<file path="src/rtl/clock_step_controller_pkg.sv">
// ---------------------------------------------------------------------------
// clock_step_controller_pkg
// Shared definitions for the front-panel clock step controller: the step FSM
// state encodings and the default timing parameters used by both the top
// level and the button debouncer.
// ---------------------------------------------------------------------------
package clock_step_controller_pkg;

  // Default number of consecutive clk cycles a synchronized button level
  // must hold before the debounced level follows it.
  localparam int DEFAULT_DEBOUNCE_CYCLES = 4;

  // Default width of each adv_clk high pulse, and of the low gap after it.
  localparam int DEFAULT_PULSE_CYCLES = 2;

  // Step FSM states; encodings are fixed so other blocks can decode them.
  typedef enum logic [1:0] {
    ST_IDLE  = 2'd0,
    ST_PULSE = 2'd1,
    ST_GAP   = 2'd2
  } stepState_t;

endpackage

</file>
<file path="src/rtl/clock_step_controller_button_debouncer.sv">
// ---------------------------------------------------------------------------
// button_debouncer
// Cleans one raw front-panel push button: two-flop synchronizer, stability
// counter, and a registered rising-edge detector on the debounced level.
//
// Ports:
//   clk      in   free-running oscillator clock
//   rst      in   synchronous reset, active-high
//   i_raw    in   raw, asynchronous, bouncy button level
//   o_press  out  one-cycle pulse for each accepted press (0->1 only)
// ---------------------------------------------------------------------------
module button_debouncer
  import clock_step_controller_pkg::*;
#(
  parameter int DEBOUNCE_CYCLES = DEFAULT_DEBOUNCE_CYCLES
) (
  input  logic clk,
  input  logic rst,
  input  logic i_raw,
  output logic o_press
);

  localparam int CNT_W = $clog2(DEBOUNCE_CYCLES + 1);
  localparam logic [CNT_W-1:0] CNT_LAST = CNT_W'(DEBOUNCE_CYCLES - 1);

  logic             r_sync1;
  logic             r_sync2;
  logic             r_level;
  logic             r_levelDly;
  logic             r_press;
  logic [CNT_W-1:0] r_count;

  // Synchronize the raw level, then let the debounced level follow it only
  // after it has disagreed for DEBOUNCE_CYCLES cycles in a row. Any return to
  // agreement restarts the count, so short glitches never get through. The
  // press pulse is taken from the debounced level and its one-cycle-old copy,
  // which keeps the output registered and ignores releases.
  always_ff @(posedge clk) begin
    if (rst) begin
      r_sync1    <= 1'b0;
      r_sync2    <= 1'b0;
      r_level    <= 1'b0;
      r_levelDly <= 1'b0;
      r_press    <= 1'b0;
      r_count    <= '0;
    end else begin
      r_sync1    <= i_raw;
      r_sync2    <= r_sync1;
      r_levelDly <= r_level;
      r_press    <= r_level & ~r_levelDly;
      if (r_sync2 == r_level) begin
        r_count <= '0;
      end else if (r_count == CNT_LAST) begin
        r_level <= r_sync2;
        r_count <= '0;
      end else begin
        r_count <= r_count + 1'b1;
      end
    end
  end

  assign o_press = r_press;

endmodule

</file>
<file path="src/rtl/clock_step_controller.sv">
// ---------------------------------------------------------------------------
// clock_step_controller
// Produces the manual_en, adv_clk and halt levels consumed by the processor's
// clock gating module, from three bouncy front-panel buttons and the control
// unit's HLT request. All outputs come straight from flops.
//
// Ports:
//   clk         in   free-running oscillator clock
//   rst         in   synchronous reset, active-high
//   btn_mode    in   raw button; each accepted press toggles manual mode
//   btn_step    in   raw button; each accepted press requests one step pulse
//   btn_resume  in   raw button; each accepted press clears the halt latch
//   hlt_in      in   synchronous halt request from the control unit
//   manual_en   out  1 = manual single-step mode, 0 = free-run
//   adv_clk     out  manual step pulse
//   halt        out  latched halt
//   step_busy   out  high while the step FSM is in PULSE or GAP
// ---------------------------------------------------------------------------
module clock_step_controller
  import clock_step_controller_pkg::*;
#(
  parameter int DEBOUNCE_CYCLES = DEFAULT_DEBOUNCE_CYCLES,
  parameter int PULSE_CYCLES    = DEFAULT_PULSE_CYCLES
) (
  input  logic clk,
  input  logic rst,
  input  logic btn_mode,
  input  logic btn_step,
  input  logic btn_resume,
  input  logic hlt_in,
  output logic manual_en,
  output logic adv_clk,
  output logic halt,
  output logic step_busy
);

  localparam int CNT_W = $clog2(PULSE_CYCLES + 1);
  localparam logic [CNT_W-1:0] CNT_LAST = CNT_W'(PULSE_CYCLES - 1);

  logic w_modePress;
  logic w_stepPress;
  logic w_resumePress;

  stepState_t       r_state;
  logic [CNT_W-1:0] r_count;
  logic             r_manualEn;
  logic             r_halt;
  logic             r_advClk;
  logic             r_stepBusy;

  // Each button gets an identical clean-up path.
  button_debouncer #(.DEBOUNCE_CYCLES(DEBOUNCE_CYCLES)) u_modeDeb (
    .clk     (clk),
    .rst     (rst),
    .i_raw   (btn_mode),
    .o_press (w_modePress)
  );

  button_debouncer #(.DEBOUNCE_CYCLES(DEBOUNCE_CYCLES)) u_stepDeb (
    .clk     (clk),
    .rst     (rst),
    .i_raw   (btn_step),
    .o_press (w_stepPress)
  );

  button_debouncer #(.DEBOUNCE_CYCLES(DEBOUNCE_CYCLES)) u_resumeDeb (
    .clk     (clk),
    .rst     (rst),
    .i_raw   (btn_resume),
    .o_press (w_resumePress)
  );

  // Mode toggle, halt latch and step FSM share one block so every decision
  // sees the same pre-edge values: a step press coinciding with a mode press
  // or an HLT request is judged on the old manual_en/halt. The halt latch
  // gives set priority over clear, so a resume cannot race past HLT. In PULSE
  // or GAP the FSM bails out to IDLE as soon as manual mode drops or halt is
  // latched, forcing adv_clk low rather than letting a pulse finish late.
  // Presses arriving outside IDLE are simply ignored, never queued.
  always_ff @(posedge clk) begin
    if (rst) begin
      r_manualEn <= 1'b0;
      r_halt     <= 1'b0;
      r_state    <= ST_IDLE;
      r_count    <= '0;
      r_advClk   <= 1'b0;
      r_stepBusy <= 1'b0;
    end else begin
      if (w_modePress) begin
        r_manualEn <= ~r_manualEn;
      end

      if (hlt_in) begin
        r_halt <= 1'b1;
      end else if (w_resumePress) begin
        r_halt <= 1'b0;
      end

      case (r_state)
        ST_IDLE: begin
          if (w_stepPress && r_manualEn && !r_halt) begin
            r_state    <= ST_PULSE;
            r_count    <= '0;
            r_advClk   <= 1'b1;
            r_stepBusy <= 1'b1;
          end
        end
        ST_PULSE: begin
          if (!r_manualEn || r_halt) begin
            r_state    <= ST_IDLE;
            r_advClk   <= 1'b0;
            r_stepBusy <= 1'b0;
          end else if (r_count == CNT_LAST) begin
            r_state  <= ST_GAP;
            r_count  <= '0;
            r_advClk <= 1'b0;
          end else begin
            r_count <= r_count + 1'b1;
          end
        end
        ST_GAP: begin
          if (!r_manualEn || r_halt || (r_count == CNT_LAST)) begin
            r_state    <= ST_IDLE;
            r_advClk   <= 1'b0;
            r_stepBusy <= 1'b0;
          end else begin
            r_count <= r_count + 1'b1;
          end
        end
        default: begin
          r_state    <= ST_IDLE;
          r_advClk   <= 1'b0;
          r_stepBusy <= 1'b0;
        end
      endcase
    end
  end

  assign manual_en = r_manualEn;
  assign adv_clk   = r_advClk;
  assign halt      = r_halt;
  assign step_busy = r_stepBusy;

endmodule
</file>
<file path="config.mk">
export PLATFORM = ihp-sg13g2
export DESIGN_NAME = clock_step_controller
export DESIGN_NICKNAME = d
export VERILOG_FILES = /design/src/rtl/clock_step_controller_pkg.sv /design/src/rtl/clock_step_controller_button_debouncer.sv /design/src/rtl/clock_step_controller.sv
export SDC_FILE = /design/constraint.sdc
export NUM_CORES = 1
export LEC_CHECK = 0
export BUFFER_PORTS_ARGS = -buffer_cell sg13g2_buf_4
export CAP_MARGIN = 5
export CORE_UTILIZATION = 55
export DETAILED_ROUTE_END_ITERATION = 16
export HOLD_SLACK_MARGIN = 0.03
export MAX_ROUTING_LAYER = Metal4
export PLACE_DENSITY_LB_ADDON = 0.05
export REMOVE_ABC_BUFFERS = 1
export SKIP_CTS_REPAIR_TIMING = 1
export SYNTH_ARGS = -nofsm -noshare
export SYNTH_HDL_FRONTEND = slang
export SYNTH_SLANG_ARGS = --single-unit
</file>
<file path="constraint.sdc">
create_clock -name clk -period 1.9 [get_ports clk]
set_input_delay 0 -clock clk [delete_from_list [all_inputs] [get_ports clk]]
set_output_delay 0 -clock clk [all_outputs]
set_load 0.005 [all_outputs]
</file>
[Word level (Yosys, flattened, before mapping)]
Index checks and enable logic that the tools add are counted.
Storage, ports and cells
  register bits after elaboration: 32
  output and inout port bits: 4
  word-level logic and storage cells: 90
Cells by class
  add/subtract/negate cells: 4
  eq/ne operators: 15
  muxes and demuxes: 19
  bitwise gates (word level): 10
  reductions and logical operators: 18
Operators by type and width (number)
  2-bit 2-to-1 mux: 8
  2-bit case mux with 3 select lines: 2
  2-bit != test, second input constant: 5
  3-bit by 1-bit adder with 3-bit output, second input constant: 3
  3-bit by 2-bit == test with 1-bit output, second input constant: 3
  3-bit OR reduction: 3
  1-bit 2-to-1 mux: 7
  1-bit NOT: 7
  1-bit case mux with 3 select lines: 2
  2-bit AND reduction: 3
  3-bit AND reduction: 2
  2-bit by 1-bit == test with 1-bit output, second input constant: 2
  4-bit AND reduction: 1
  1-bit AND: 3
  1-bit == test: 3
  3-bit != test, second input constant: 1
  3-bit nonzero test: 1
  2-bit by 1-bit adder with 2-bit output, second input constant: 1
  2-bit == test, second input constant: 1
  1-bit logical AND: 2
  1-bit zero test: 2
  2-bit zero test: 1
  1-bit logical OR: 2
  2-bit nonzero test: 1

[Logic depth before layout (Yosys ltp)]
Gate-level depths: netlist (run 1).
  depth after elaboration: 5
  depth in mapped cells: 5
  depth with buffers taken out: 4

[Cells and area by module]
From an unflattened synthesis (run 1), not the netlist that was laid out.
Second synthesis, totals
  cell total of the unflattened synthesis: 116
  area, all modules: 2409.4 µm²
By module, submodules not included
  button_debouncer: instances 3, cells an instance 23, area each 551.6 µm², seq. area each 391.9 µm²
  clock_step_controller: instances 1, cells an instance 47, area each 754.7 µm², seq. area each 342.9 µm²

[Least setup slack after synthesis (run 1)]
OpenSTA, ideal clock, no wires.
  path kind: reg-to-reg
  from: reg adv_clk (netlist name)
  to: reg r_count[1]
  setup time: 0.119 ns
  data arrival time: 0.573 ns
  data required time: 1.781 ns
  slack: 1.208 ns
  cell stages (with the launch flop): 6
  buffers on the path: 1
  period minus slack after synthesis: 0.692 ns
  cells stage by stage: dfrbpq_1 > buf_8 > xor2_1 > a22oi_1 > nor2_1 > nor3_2
RTL lines
  to (signal assigned): RTL line clock_step_controller.sv:118  | r_count <= r_count + 1'b1;
  to (signal assigned): RTL line clock_step_controller.sv:127  | r_count <= r_count + 1'b1;
  to (decl): RTL line clock_step_controller.sv:45  | logic [CNT_W-1:0] r_count;

==> flow_summary_export.csv, run 1 <==
group,metric,value,unit
hold_path,holdPathStages,1,
sta,report.final.setup_viol,0,
cts,clkTransAtPathRegs,0.05,ns
worst_setup_path,end_kind,"flip-flop",
yosys,yosysSeqAreaShare,0.655,
power,p_switching,0.152,mW
power,combPwrFrac,0.032,
yosys,synth_area,2320,um^2
placed_design,io_buffers,9,
sta,final.period_utilization,0.475,
cells_and_area,ff_latch_area,1520,um^2
floorplanning,dieArea,9980,um^2
drt,drcViolationCount,0,
hold_path,hp-start,"u_modeDeb.r_levelDly$_SDFF_PP0_",
grt,grt_usage,0.0648,
sta,relSlewSlack,0.938,
yosys,ys.flop_type,"dfrbpq_1",
drt,viasPerCell,5.01,
cts,cts_made_buffers,9,
drt,drt_iter0_drc,33,
worst_setup_path,rr_worst_depth,5,
power,p_per_area,406,nW/um^2
yosys,yosysTopAreaCell,"dfrbpq_1",
status,status,"complete, no violations",
worst_setup_path,arrival,1.00,ns
cells_and_area,design_area,2850,um^2
yosys,synthDistinctLibCells,21,
drt,wl_metal3,1160,um
sta,finalCriticalPeriod,0.903,ns
cts,clock_sinks,31,
drt,antenna_left,0,
placed_design,dpl.hpwl,2110,um
floorplanning,tap_cells,0,
grt,grt_max_degree,9,
placed_design,placed_cells,154,
floorplanning,design.core.area,3890,um^2
sta,slew_viol_final,0,
yosys,synth_area_leaders,"dfrbpq_1, nor2b_1, nor3_1",
grt,metal3_usage,0.0723,
yosys,synth_most_common_cell,"dfrbpq_1",
yosys,netlist.area_leader.share,0.655,
cells_and_area,n_antenna_cell,0,
worst_setup_path,r2r-end,"r_count[1]$_SDFFE_PP0P_",
floorplanning,io_pins,10,
sta,worst_pin_slew,0.155,ns
cts,root_buffer,"buf_2",
cells_and_area,stdcell_count,171,
worst_setup_path,cp_max_fo,8,
sta,finClkSkew,0.00569,ns
power,swShare,0.132,
cts,cts_htree_levels,3,
worst_setup_path,ff2ff_setup_slack,1.05,ns
sta,hold_violations,0,
yosys,avgSynthCellArea,20.3,um^2
worst_setup_path,critical_path_required,2.00,ns
grt,grt_pass1_wl,4850,um
grt,groute.layer.metal4.usage,0.00300,
cells_and_area,multi_input_area,708,um^2
cells_and_area,drive_above_1_share,0.123,
placed_design,place_area,2650,um^2
cells_and_area,fillers,174,
power,p_int,1.00,mW
yosys,ys_ff_latch,31,
floorplanning,std_cell_rows,16,
grt,grt.busiest_layer,"Metal2",
grt,grt_pass1_vias,893,
grt,antenna_found_initial,0,
drt,route.metal4.wl,65,um
yosys,syn-instance-count,114,
power,seqPwrFrac,0.772,
worst_setup_path,critical_path_class,"input pin to flip-flop",
floorplanning,die_y,99.9,um
hold_path,hp-class,"flip-flop to flip-flop",
hold_path,min_to,"u_modeDeb.o_press$_SDFF_PP0_",
placed_design,pre_cts_slack,1.05,ns
worst_setup_path,start_kind,"input pin",
cts,clk_latency,0.22,ns
drt,via_count,856,
cts,cts_tree,"built",
drt,wl_metal2,1600,um
power,p_clk_frac,0.196,
yosys,synth_common_cells,"dfrbpq_1, nor2b_1, nor3_1",
worst_setup_path,r2r_start,"adv_clk$_SDFFE_PP0P_",
grt,globalRoutemetal2Util,0.117,
drt,drt_pass1_iterations,4,
yosys,yosys_warnings,1,
sta,setup_slack,0.997,ns
grt,overflow,0,
power,finalPower,1.16,mW
floorplanning,die_w,99.9,um
sta,rsz0062_at_grt,"no",
sta,fanout_violations,0,
job,drv_cap,0,
placed_design,place.gp.congestion,0.580,
sta,clock.fmax,1110,MHz
sta,fin_tns_setup,0,ns
drt,wl,2830,um
floorplanning,start_util,0.596,
drt,wl_per_cell,16.5,um
cells_and_area,area_delta_synth_final,22.9,%
power,leakage,80.3,nW
cells_and_area,nets,178,
cts,cts_buffer_depth,2,
power,ir_drop,2.56,mV
-- power by group through the flow --
stage	clock network [mW]	logic, mW	registers [mW]
3_3_place_gp	0	0.0267	0.904
6_report	0.226	0.0373	0.891
3_5_place_dp	0	0.0275	0.904
5_1_grt	0.265	0.0419	0.890
2_1_floorplan	0	0.0126	0.903
4_1_cts	0.236	0.0275	0.891
-- logic make-up after synthesis --
kind of cell              count (synthesis)  synth area share
xor gates and xnor gates                  8            0.0501
buffers and inverters                     9            0.0360
and+or+nand+nor                          51             0.200
DFF                                      31             0.655
AOI/OAI and AO/OA                        14            0.0556
other                                     1           0.00313
-- per-layer routing --
metal   part of all wire  up-vias
Metal3              0.41       10
Metal4             0.023        0
Metal2              0.57      366
Metal5                 0        -
Metal1                 -      480
-- layout by cell type (no fill, tap or decap) --
master          n
a21oi_1         8
a22oi_1         1
and4_1          1
buf_1           5
buf_2           9
buf_4           9
dfrbpq_1       31
dlygate4sd3_1   7
inv_1           6
nand2_1         9
nand2b_1        3
nor2_1          7
nor2b_1        14
nor2b_2         1
nor3_1         12
nor3_2          2
nor4_1          1
o21ai_1         5
or3_1           1
tiehi          31
xnor2_1         7
xor2_1          1
-- area by class of cell --
type | count | share of cell area
clock buffer | 9 | 0.0287
timing repair buffer | 21 | 0.0988
multi-input combinational | 73 | 0.249
clock inverter | 1 | 0.00191
tie | 31 | 0.0790
sequential | 31 | 0.533
inverter | 5 | 0.00956
-- through the flow --
stage | hold slack, ns | util
floorplan | 0.0527 | -
global placement | 0.154 | 0.680
detailed placement | 0.155 | 0.680
CTS | -0.0856 | 0.702
global route | 0.243 | 0.732
finish | 0.234 | 0.732
-- worst max-delay path, cell delays in order --
cell	delay (ns)
dlygate4sd3_1	0.36
buf_4	0.10
buf_1	0.12
buf_1	0.15
nor3_1	0.15
nor2b_1	0.13
-- how the worst max path moves through the flow --
stage | end | startpoint
floorplan | r_count[1]$_SDFFE_PP0P_ | adv_clk$_SDFFE_PP0P_
global placement | r_count[1]$_SDFFE_PP0P_ | adv_clk$_SDFFE_PP0P_
detailed placement | r_state[1]$_SDFFE_PP0P_ | adv_clk$_SDFFE_PP0P_
CTS | r_state[1]$_SDFFE_PP0P_ | adv_clk$_SDFFE_PP0P_
global route | adv_clk$_SDFFE_PP0P_ | rst
finish | adv_clk$_SDFFE_PP0P_ | rst
-- flip-flops by register name, summed over array words and instances (netlist names), 2 cells and up --
| signal | flops |
|---|---|
| r_count | 2 |
| u_stepDeb.r_count | 3 |
| u_modeDeb.r_count | 3 |
| u_resumeDeb.r_count | 3 |
(Power assumes the default switching activity.)
==> run 2: changes to the inputs <==
ABC_AREA = 1   (was not set)
CORE_UTILIZATION = 52   (was 55)
clock period = 0.8 ns   (was 1.9 ns; I/O delays follow)
==> flow_summary_export.csv, run 2 <==
group,metric,value,unit
status,status,"complete, but fails checks",
status,failed_checks,"negative setup slack",
drt,wl_metal3,1270,um
cells_and_area,fillers,217,
grt,overflow,0,
sta,fin_tns_setup,-0.0497,ns
cts,cts_htree_levels,3,
yosys,synth_compound_gate_area_share,0.0478,
sta,relSlewSlack,0.935,
power,leakage,92.4,nW
cts,clkTransAtPathRegs,0.05,ns
drt,antenna_left,0,
cells_and_area,reg_top3,"u_modeDeb.r_count x3, u_resumeDeb.r_count x3, u_stepDeb.r_count x3",
yosys,synthSimpleGateAreaFrac,0.234,
grt,antenna_found_initial,0,
yosys,netlist.area_leader.share,0.635,
sta,worst_pin_slew,0.162,ns
placed_design,dpl.hpwl,2270,um
worst_setup_path,critical_path_class,"flip-flop to flip-flop",
sta,report.final.setup_viol,3,
yosys,yosys_warnings,1,
cells_and_area,design_area,3060,um^2
worst_setup_path,cp_max_fo,4,
sta,clock.fmax,1220,MHz
yosys,synth_most_common_cell,"dfrbpq_1",
power,ir_drop,8.25,mV
cells_and_area,multi_input_area,758,um^2
drt,wl_per_cell,15.6,um
yosys,synth_area_leaders,"dfrbpq_1, nand2_1, nor2_1",
power,p_per_area,903,nW/um^2
sta,whs,0.0598,ns
worst_setup_path,arrival,0.93,ns
worst_setup_path,start_kind,"flip-flop",
floorplanning,dieArea,10600,um^2
sta,finalCriticalPeriod,0.822,ns
yosys,synth_mux_area_frac,0,
placed_design,place_area,2770,um^2
sta,finClkSkew,0.00867,ns
worst_setup_path,critPathTopFamily,"simple AND/OR/NAND/NOR gates",
yosys,avgSynthCellArea,17.5,um^2
floorplanning,die_y,103,um
sta,setup_slack,-0.0225,ns
cells_and_area,stdcell_count,201,
cells_and_area,n_antenna_cell,0,
cts,root_buffer,"buf_2",
cts,clock_sinks,31,
grt,grt_pass1_wl,5180,um
hold_path,hp-class,"input pin to flip-flop",
drt,wl_metal2,1780,um
yosys,ys_ff_latch,31,
sta,slew_viol_final,0,
drt,viasPerCell,4.78,
yosys,synth_area,2390,um^2
floorplanning,std_cell_rows,17,
cts,clk_latency,0.23,ns
cts,cts_made_buffers,9,
cells_and_area,mostFrequentLayoutCells,"tiehi, dfrbpq_1, inv_1",
worst_setup_path,cp_slowest_cell,"dfrbpq_2",
job,drv_cap,0,
cells_and_area,drive_above_1_share,0.189,
placed_design,io_buffers,9,
worst_setup_path,crit_buf_inv,2,
placed_design,placed_cells,180,
sta,rsz0062_at_grt,"yes",
worst_setup_path,cp_cell_sequence,"inv_4 -> nor2_2 -> buf_2 -> nand2b_1 -> nand3_1 -> nand2_1 -> a21oi_2",
worst_setup_path,critical_path_required,0.90,ns
yosys,yosysSeqAreaShare,0.635,
drt,wl,3130,um
cts,cts_tree,"built",
cells_and_area,nets,208,
cts,cts_buffer_depth,2,
drt,route.metal4.wl,92,um
yosys,syn-instance-count,137,
sta,final.period_utilization,1.03,
grt,grt_max_degree,9,
sta,hold_violations,0,
floorplanning,tap_cells,0,
drt,drt_pass1_iterations,4,
cells_and_area,ff_latch_area,1520,um^2
placed_design,place.gp.congestion,0.564,
cells_and_area,area_delta_synth_final,28.0,%
drt,drt_iter0_drc,41,
worst_setup_path,end_kind,"flip-flop",
sta,fanout_violations,0,
yosys,synth_common_cells,"dfrbpq_1, nand2_1, inv_1",
yosys,synthDistinctLibCells,22,
cells_and_area,final_common_cell,"tiehi",
yosys,synth_comb_area_leader,"simple AND/OR/NAND/NOR gates",
floorplanning,io_pins,10,
floorplanning,start_util,0.554,
floorplanning,die_w,103,um
yosys,synth_xor_area_frac,0.0243,
grt,grt_pass1_vias,991,
yosys,yosysTopAreaCell,"dfrbpq_1",
drt,via_count,960,
drt,drcViolationCount,0,
grt,grt_usage,0.0643,
worst_setup_path,cp_slowest_stage_delay,0.21,ns
yosys,ys.flop_type,"dfrbpq_1",
floorplanning,design.core.area,4320,um^2
run 2: changes by cell type after synthesis, moves of 3 or more:
cell / before / now
nor3_1: 12 / 9
nand3_1: 0 / 7
nor2b_1: 14 / 6
nand2_1: 9 / 20
nor2_1: 7 / 15
xnor2_1: 7 / 3
inv_1: 5 / 18
run 2: cell type report:
| class | instances | share of cell area |
|---|---|---|
| clock buffer | 9 | 0.0267 |
| clock inverter | 1 | 0.00178 |
| inverter | 20 | 0.0385 |
| multi-input combinational | 83 | 0.248 |
| sequential | 31 | 0.498 |
| tie | 31 | 0.0735 |
| timing repair buffer | 26 | 0.114 |
run 2: report_power, final:
group	switching, mW	internal, mW
Clock	0.322	0.223
Sequential	0.00776	2.11
Combinational	0.0443	0.0555
Total	0.374	2.39
run 2: worst min-delay path, cell delays in order:
cell and delay (ns):
buf_4 0.08, inv_1 0.09, nand2_1 0.07, nor2b_2 0.03
run 2: cells by family after synthesis:
group | Yosys count
compound gates | 12
xor+xnor | 4
buf+inv | 22
flops | 31
other cells | 1
simple gates | 67
run 2: per-stage QoR:
stage	setup WS (ns)	power, mW	utilization
after detailed placement	-0.0179	2.22	0.641
after floorplan	0.0326	2.18	-
final	-0.0225	2.76	0.709
after global routing	-0.0714	2.86	0.709
after CTS	-0.0282	2.75	0.661
after global placement	0.0322	2.21	0.641
run 2: final timing paths:
check                                       start                      endpoint  slack, ns  cells after the start
setup / recovery           manual_en$_SDFFE_PP0P_        step_busy$_SDFFE_PP0P_      -0.02                      7
hold / removal                                rst       r_count[1]$_SDFFE_PP0P_       0.06                      4
setup reg to reg           manual_en$_SDFFE_PP0P_        step_busy$_SDFFE_PP0P_      -0.02                      7
hold reg to reg   u_modeDeb.r_levelDly$_SDFF_PP0_  u_modeDeb.o_press$_SDFF_PP0_       0.24                      1
run 2: routing by layer:
metal,global-route usage,vias to the layer above,share of wire
Metal2,0.122,395,0.57
Metal5,-,-,0
Metal4,0,0,0.029
Metal1,-,546,-
Metal3,0.0696,19,0.40
==> run 3: changes to the inputs <==
CORE_UTILIZATION = 55   (was 52)
clock period = 0.97 ns   (was 0.8 ns; I/O delays follow)
==> flow_summary_export.csv, run 3 (synthesized netlist as in run 2, its figures left out) <==
group,metric,value,unit
status,status,"complete, no violations",
worst_setup_path,end_kind,"flip-flop",
sta,fin_tns_setup,0,ns
floorplanning,design.core.area,4190,um^2
cts,cts_tree,"built",
grt,grt.busiest_layer,"Metal2",
worst_setup_path,ff2ff_setup_slack,0.12,ns
cells_and_area,final_util,0.695,
sta,fanout_violations,0,
floorplanning,die_w,101,um
worst_setup_path,critical_path_required,1.08,ns
placed_design,io_buffers,9,
sta,hold_violations,0,
worst_setup_path,critPathTopFamily,"simple AND/OR/NAND/NOR gates",
worst_setup_path,crit_buf_inv,1,
placed_design,dpl.hpwl,2260,um
placed_design,place.gp.congestion,0.575,
cts,cts_made_buffers,9,
grt,antenna_found_initial,0,
cts,clock_sinks,31,
cts,cts_htree_levels,3,
floorplanning,start_util,0.570,
cts,clkTransAtPathRegs,0.04,ns
worst_setup_path,cp_cell_sequence,"inv_4 -> nor2_2 -> nand3b_1 -> nand2_2 -> nand2_2 -> nand2_1 -> nor2b_2",
drt,drcViolationCount,0,
power,p_per_area,775,nW/um^2
worst_setup_path,cp_max_fo,5,
grt,grt_max_degree,9,
hold_path,hp-class,"flip-flop to flip-flop",
sta,slew_viol_final,0,
worst_setup_path,r2r-end,"r_count[0]$_SDFFE_PP0P_",
sta,finalCriticalPeriod,0.846,ns
drt,via_count,875,
grt,grt_pass1_wl,4840,um
sta,worst_pin_slew,0.140,ns
worst_setup_path,worst-path-stages,7,
sta,rsz0062_at_grt,"no",
drt,antenna_left,0,
power,leakage,92.0,nW
grt,globalRoutemetal2Util,0.129,
cells_and_area,nets,199,
sta,relSlewSlack,0.944,
floorplanning,tap_cells,0,
worst_setup_path,critical_path_class,"flip-flop to flip-flop",
sta,finClkSkew,0.00403,ns
floorplanning,std_cell_rows,17,
grt,grt_usage,0.0634,
drt,wl_per_cell,15.6,um
sta,clock.fmax,1180,MHz
floorplanning,io_pins,10,
cells_and_area,drive_above_1_share,0.135,
drt,wl,2990,um
worst_setup_path,cp_slowest_cell,"dfrbpq_1",
job,drv_cap,0,
floorplanning,die_y,101,um
grt,grt_pass1_vias,871,
cells_and_area,area_delta_synth_final,21.9,%
drt,viasPerCell,4.56,
worst_setup_path,endpoint,"r_count[0]$_SDFFE_PP0P_",
grt,groute.layer.metal4.usage,0,
worst_setup_path,cp_slowest_stage_delay,0.24,ns
floorplanning,dieArea,10200,um^2
cells_and_area,reg_top3,"u_modeDeb.r_count x3, u_resumeDeb.r_count x3, u_stepDeb.r_count x3",
cells_and_area,n_antenna_cell,0,
hold_path,hp-start,"u_resumeDeb.r_levelDly$_SDFF_PP0_",
worst_setup_path,r2r_start,"manual_en$_SDFFE_PP0P_",
grt,metal3_usage,0.0615,
grt,overflow,0,
worst_setup_path,start_kind,"flip-flop",
worst_setup_path,arrival,0.96,ns
hold_path,holdPathStages,1,
cts,root_buffer,"buf_2",
cells_and_area,mostFrequentLayoutCells,"dfrbpq_1, tiehi, nand2_1",
drt,drt_iter0_drc,36,
sta,final.period_utilization,0.872,
worst_setup_path,cp_common_cell,"nand2_2",
drt,drt_pass1_iterations,4,
worst_setup_path,rr_worst_depth,7,
worst_setup_path,startpoint,"manual_en$_SDFFE_PP0P_",
cts,cts_buffer_depth,2,
cts,clk_latency,0.23,ns
power,ir_drop,11.0,mV
sta,report.final.setup_viol,0,
## run 3: changes by cell type in the layout (fill, tap and decap cells not counted), moves of 3 or more
| cell | previous run | this run |
|---|---|---|
| nand2_2 | 5 | 2 |
| nand2_1 | 17 | 20 |
| dfrbpq_1 | 28 | 31 |
| dlygate4sd3_1 | 10 | 5 |
| dfrbpq_2 | 3 | 0 |
## run 3: stage by stage
stage | worst slack, ns | cells | cell area [um^2] | power, mW | hold WS (ns)
finish | 0.124 | 192 | 2910 | 2.26 | 0.238
global route | 0.0485 | 192 | 2910 | 2.34 | 0.247
CTS | 0.130 | 187 | 2830 | 2.27 | -0.0965
detailed placement | 0.144 | 177 | 2750 | 1.83 | 0.155
global placement | 0.180 | 177 | 2750 | 1.83 | 0.155
floorplan | 0.203 | 165 | 2590 | 1.80 | 0.0527
## run 3: worst min-delay path by stage
stage | slack [ns] | to
after floorplan | 0.05 | adv_clk$_SDFFE_PP0P_
after global placement | 0.15 | u_stepDeb.r_sync1$_SDFF_PP0_
after detailed placement | 0.15 | u_modeDeb.r_sync1$_SDFF_PP0_
after CTS | -0.1 | u_stepDeb.r_sync1$_SDFF_PP0_
after global routing | 0.25 | u_resumeDeb.o_press$_SDFF_PP0_
final | 0.24 | u_resumeDeb.o_press$_SDFF_PP0_
## run 3: worst reg2reg max path, stage by stage, from the launching register on
cell      delay (ns)
dfrbpq_1        0.24
inv_4           0.04
nor2_2          0.10
nand3b_1        0.12
nand2_2         0.06
nand2_2         0.05
nand2_1         0.04
nor2b_2         0.09
## run 3: final cells by class
type                            count  area, um^2
Clock buffer                        9        81.6
Timing Repair Buffer               17         234
Sequential cell                    31        1520
Multi-Input combinational cell     83         733
Tie cell                           31         225
Fill cell                         208        1280
Inverter                           20         116
Clock inverter                      1        5.44
## run 3: power by group
part	internal (mW)	switching, mW
Sequential	1.74	0.00625
Clock	0.184	0.256
Combinational	0.0351	0.0356
Total	1.96	0.298
## run 3: per-layer routing
metal / vias up / wire, um
Metal5: - / 0
Metal4: 0 / 80
Metal3: 13 / 1120
Metal2: 334 / 1790
Metal1: 528 / -
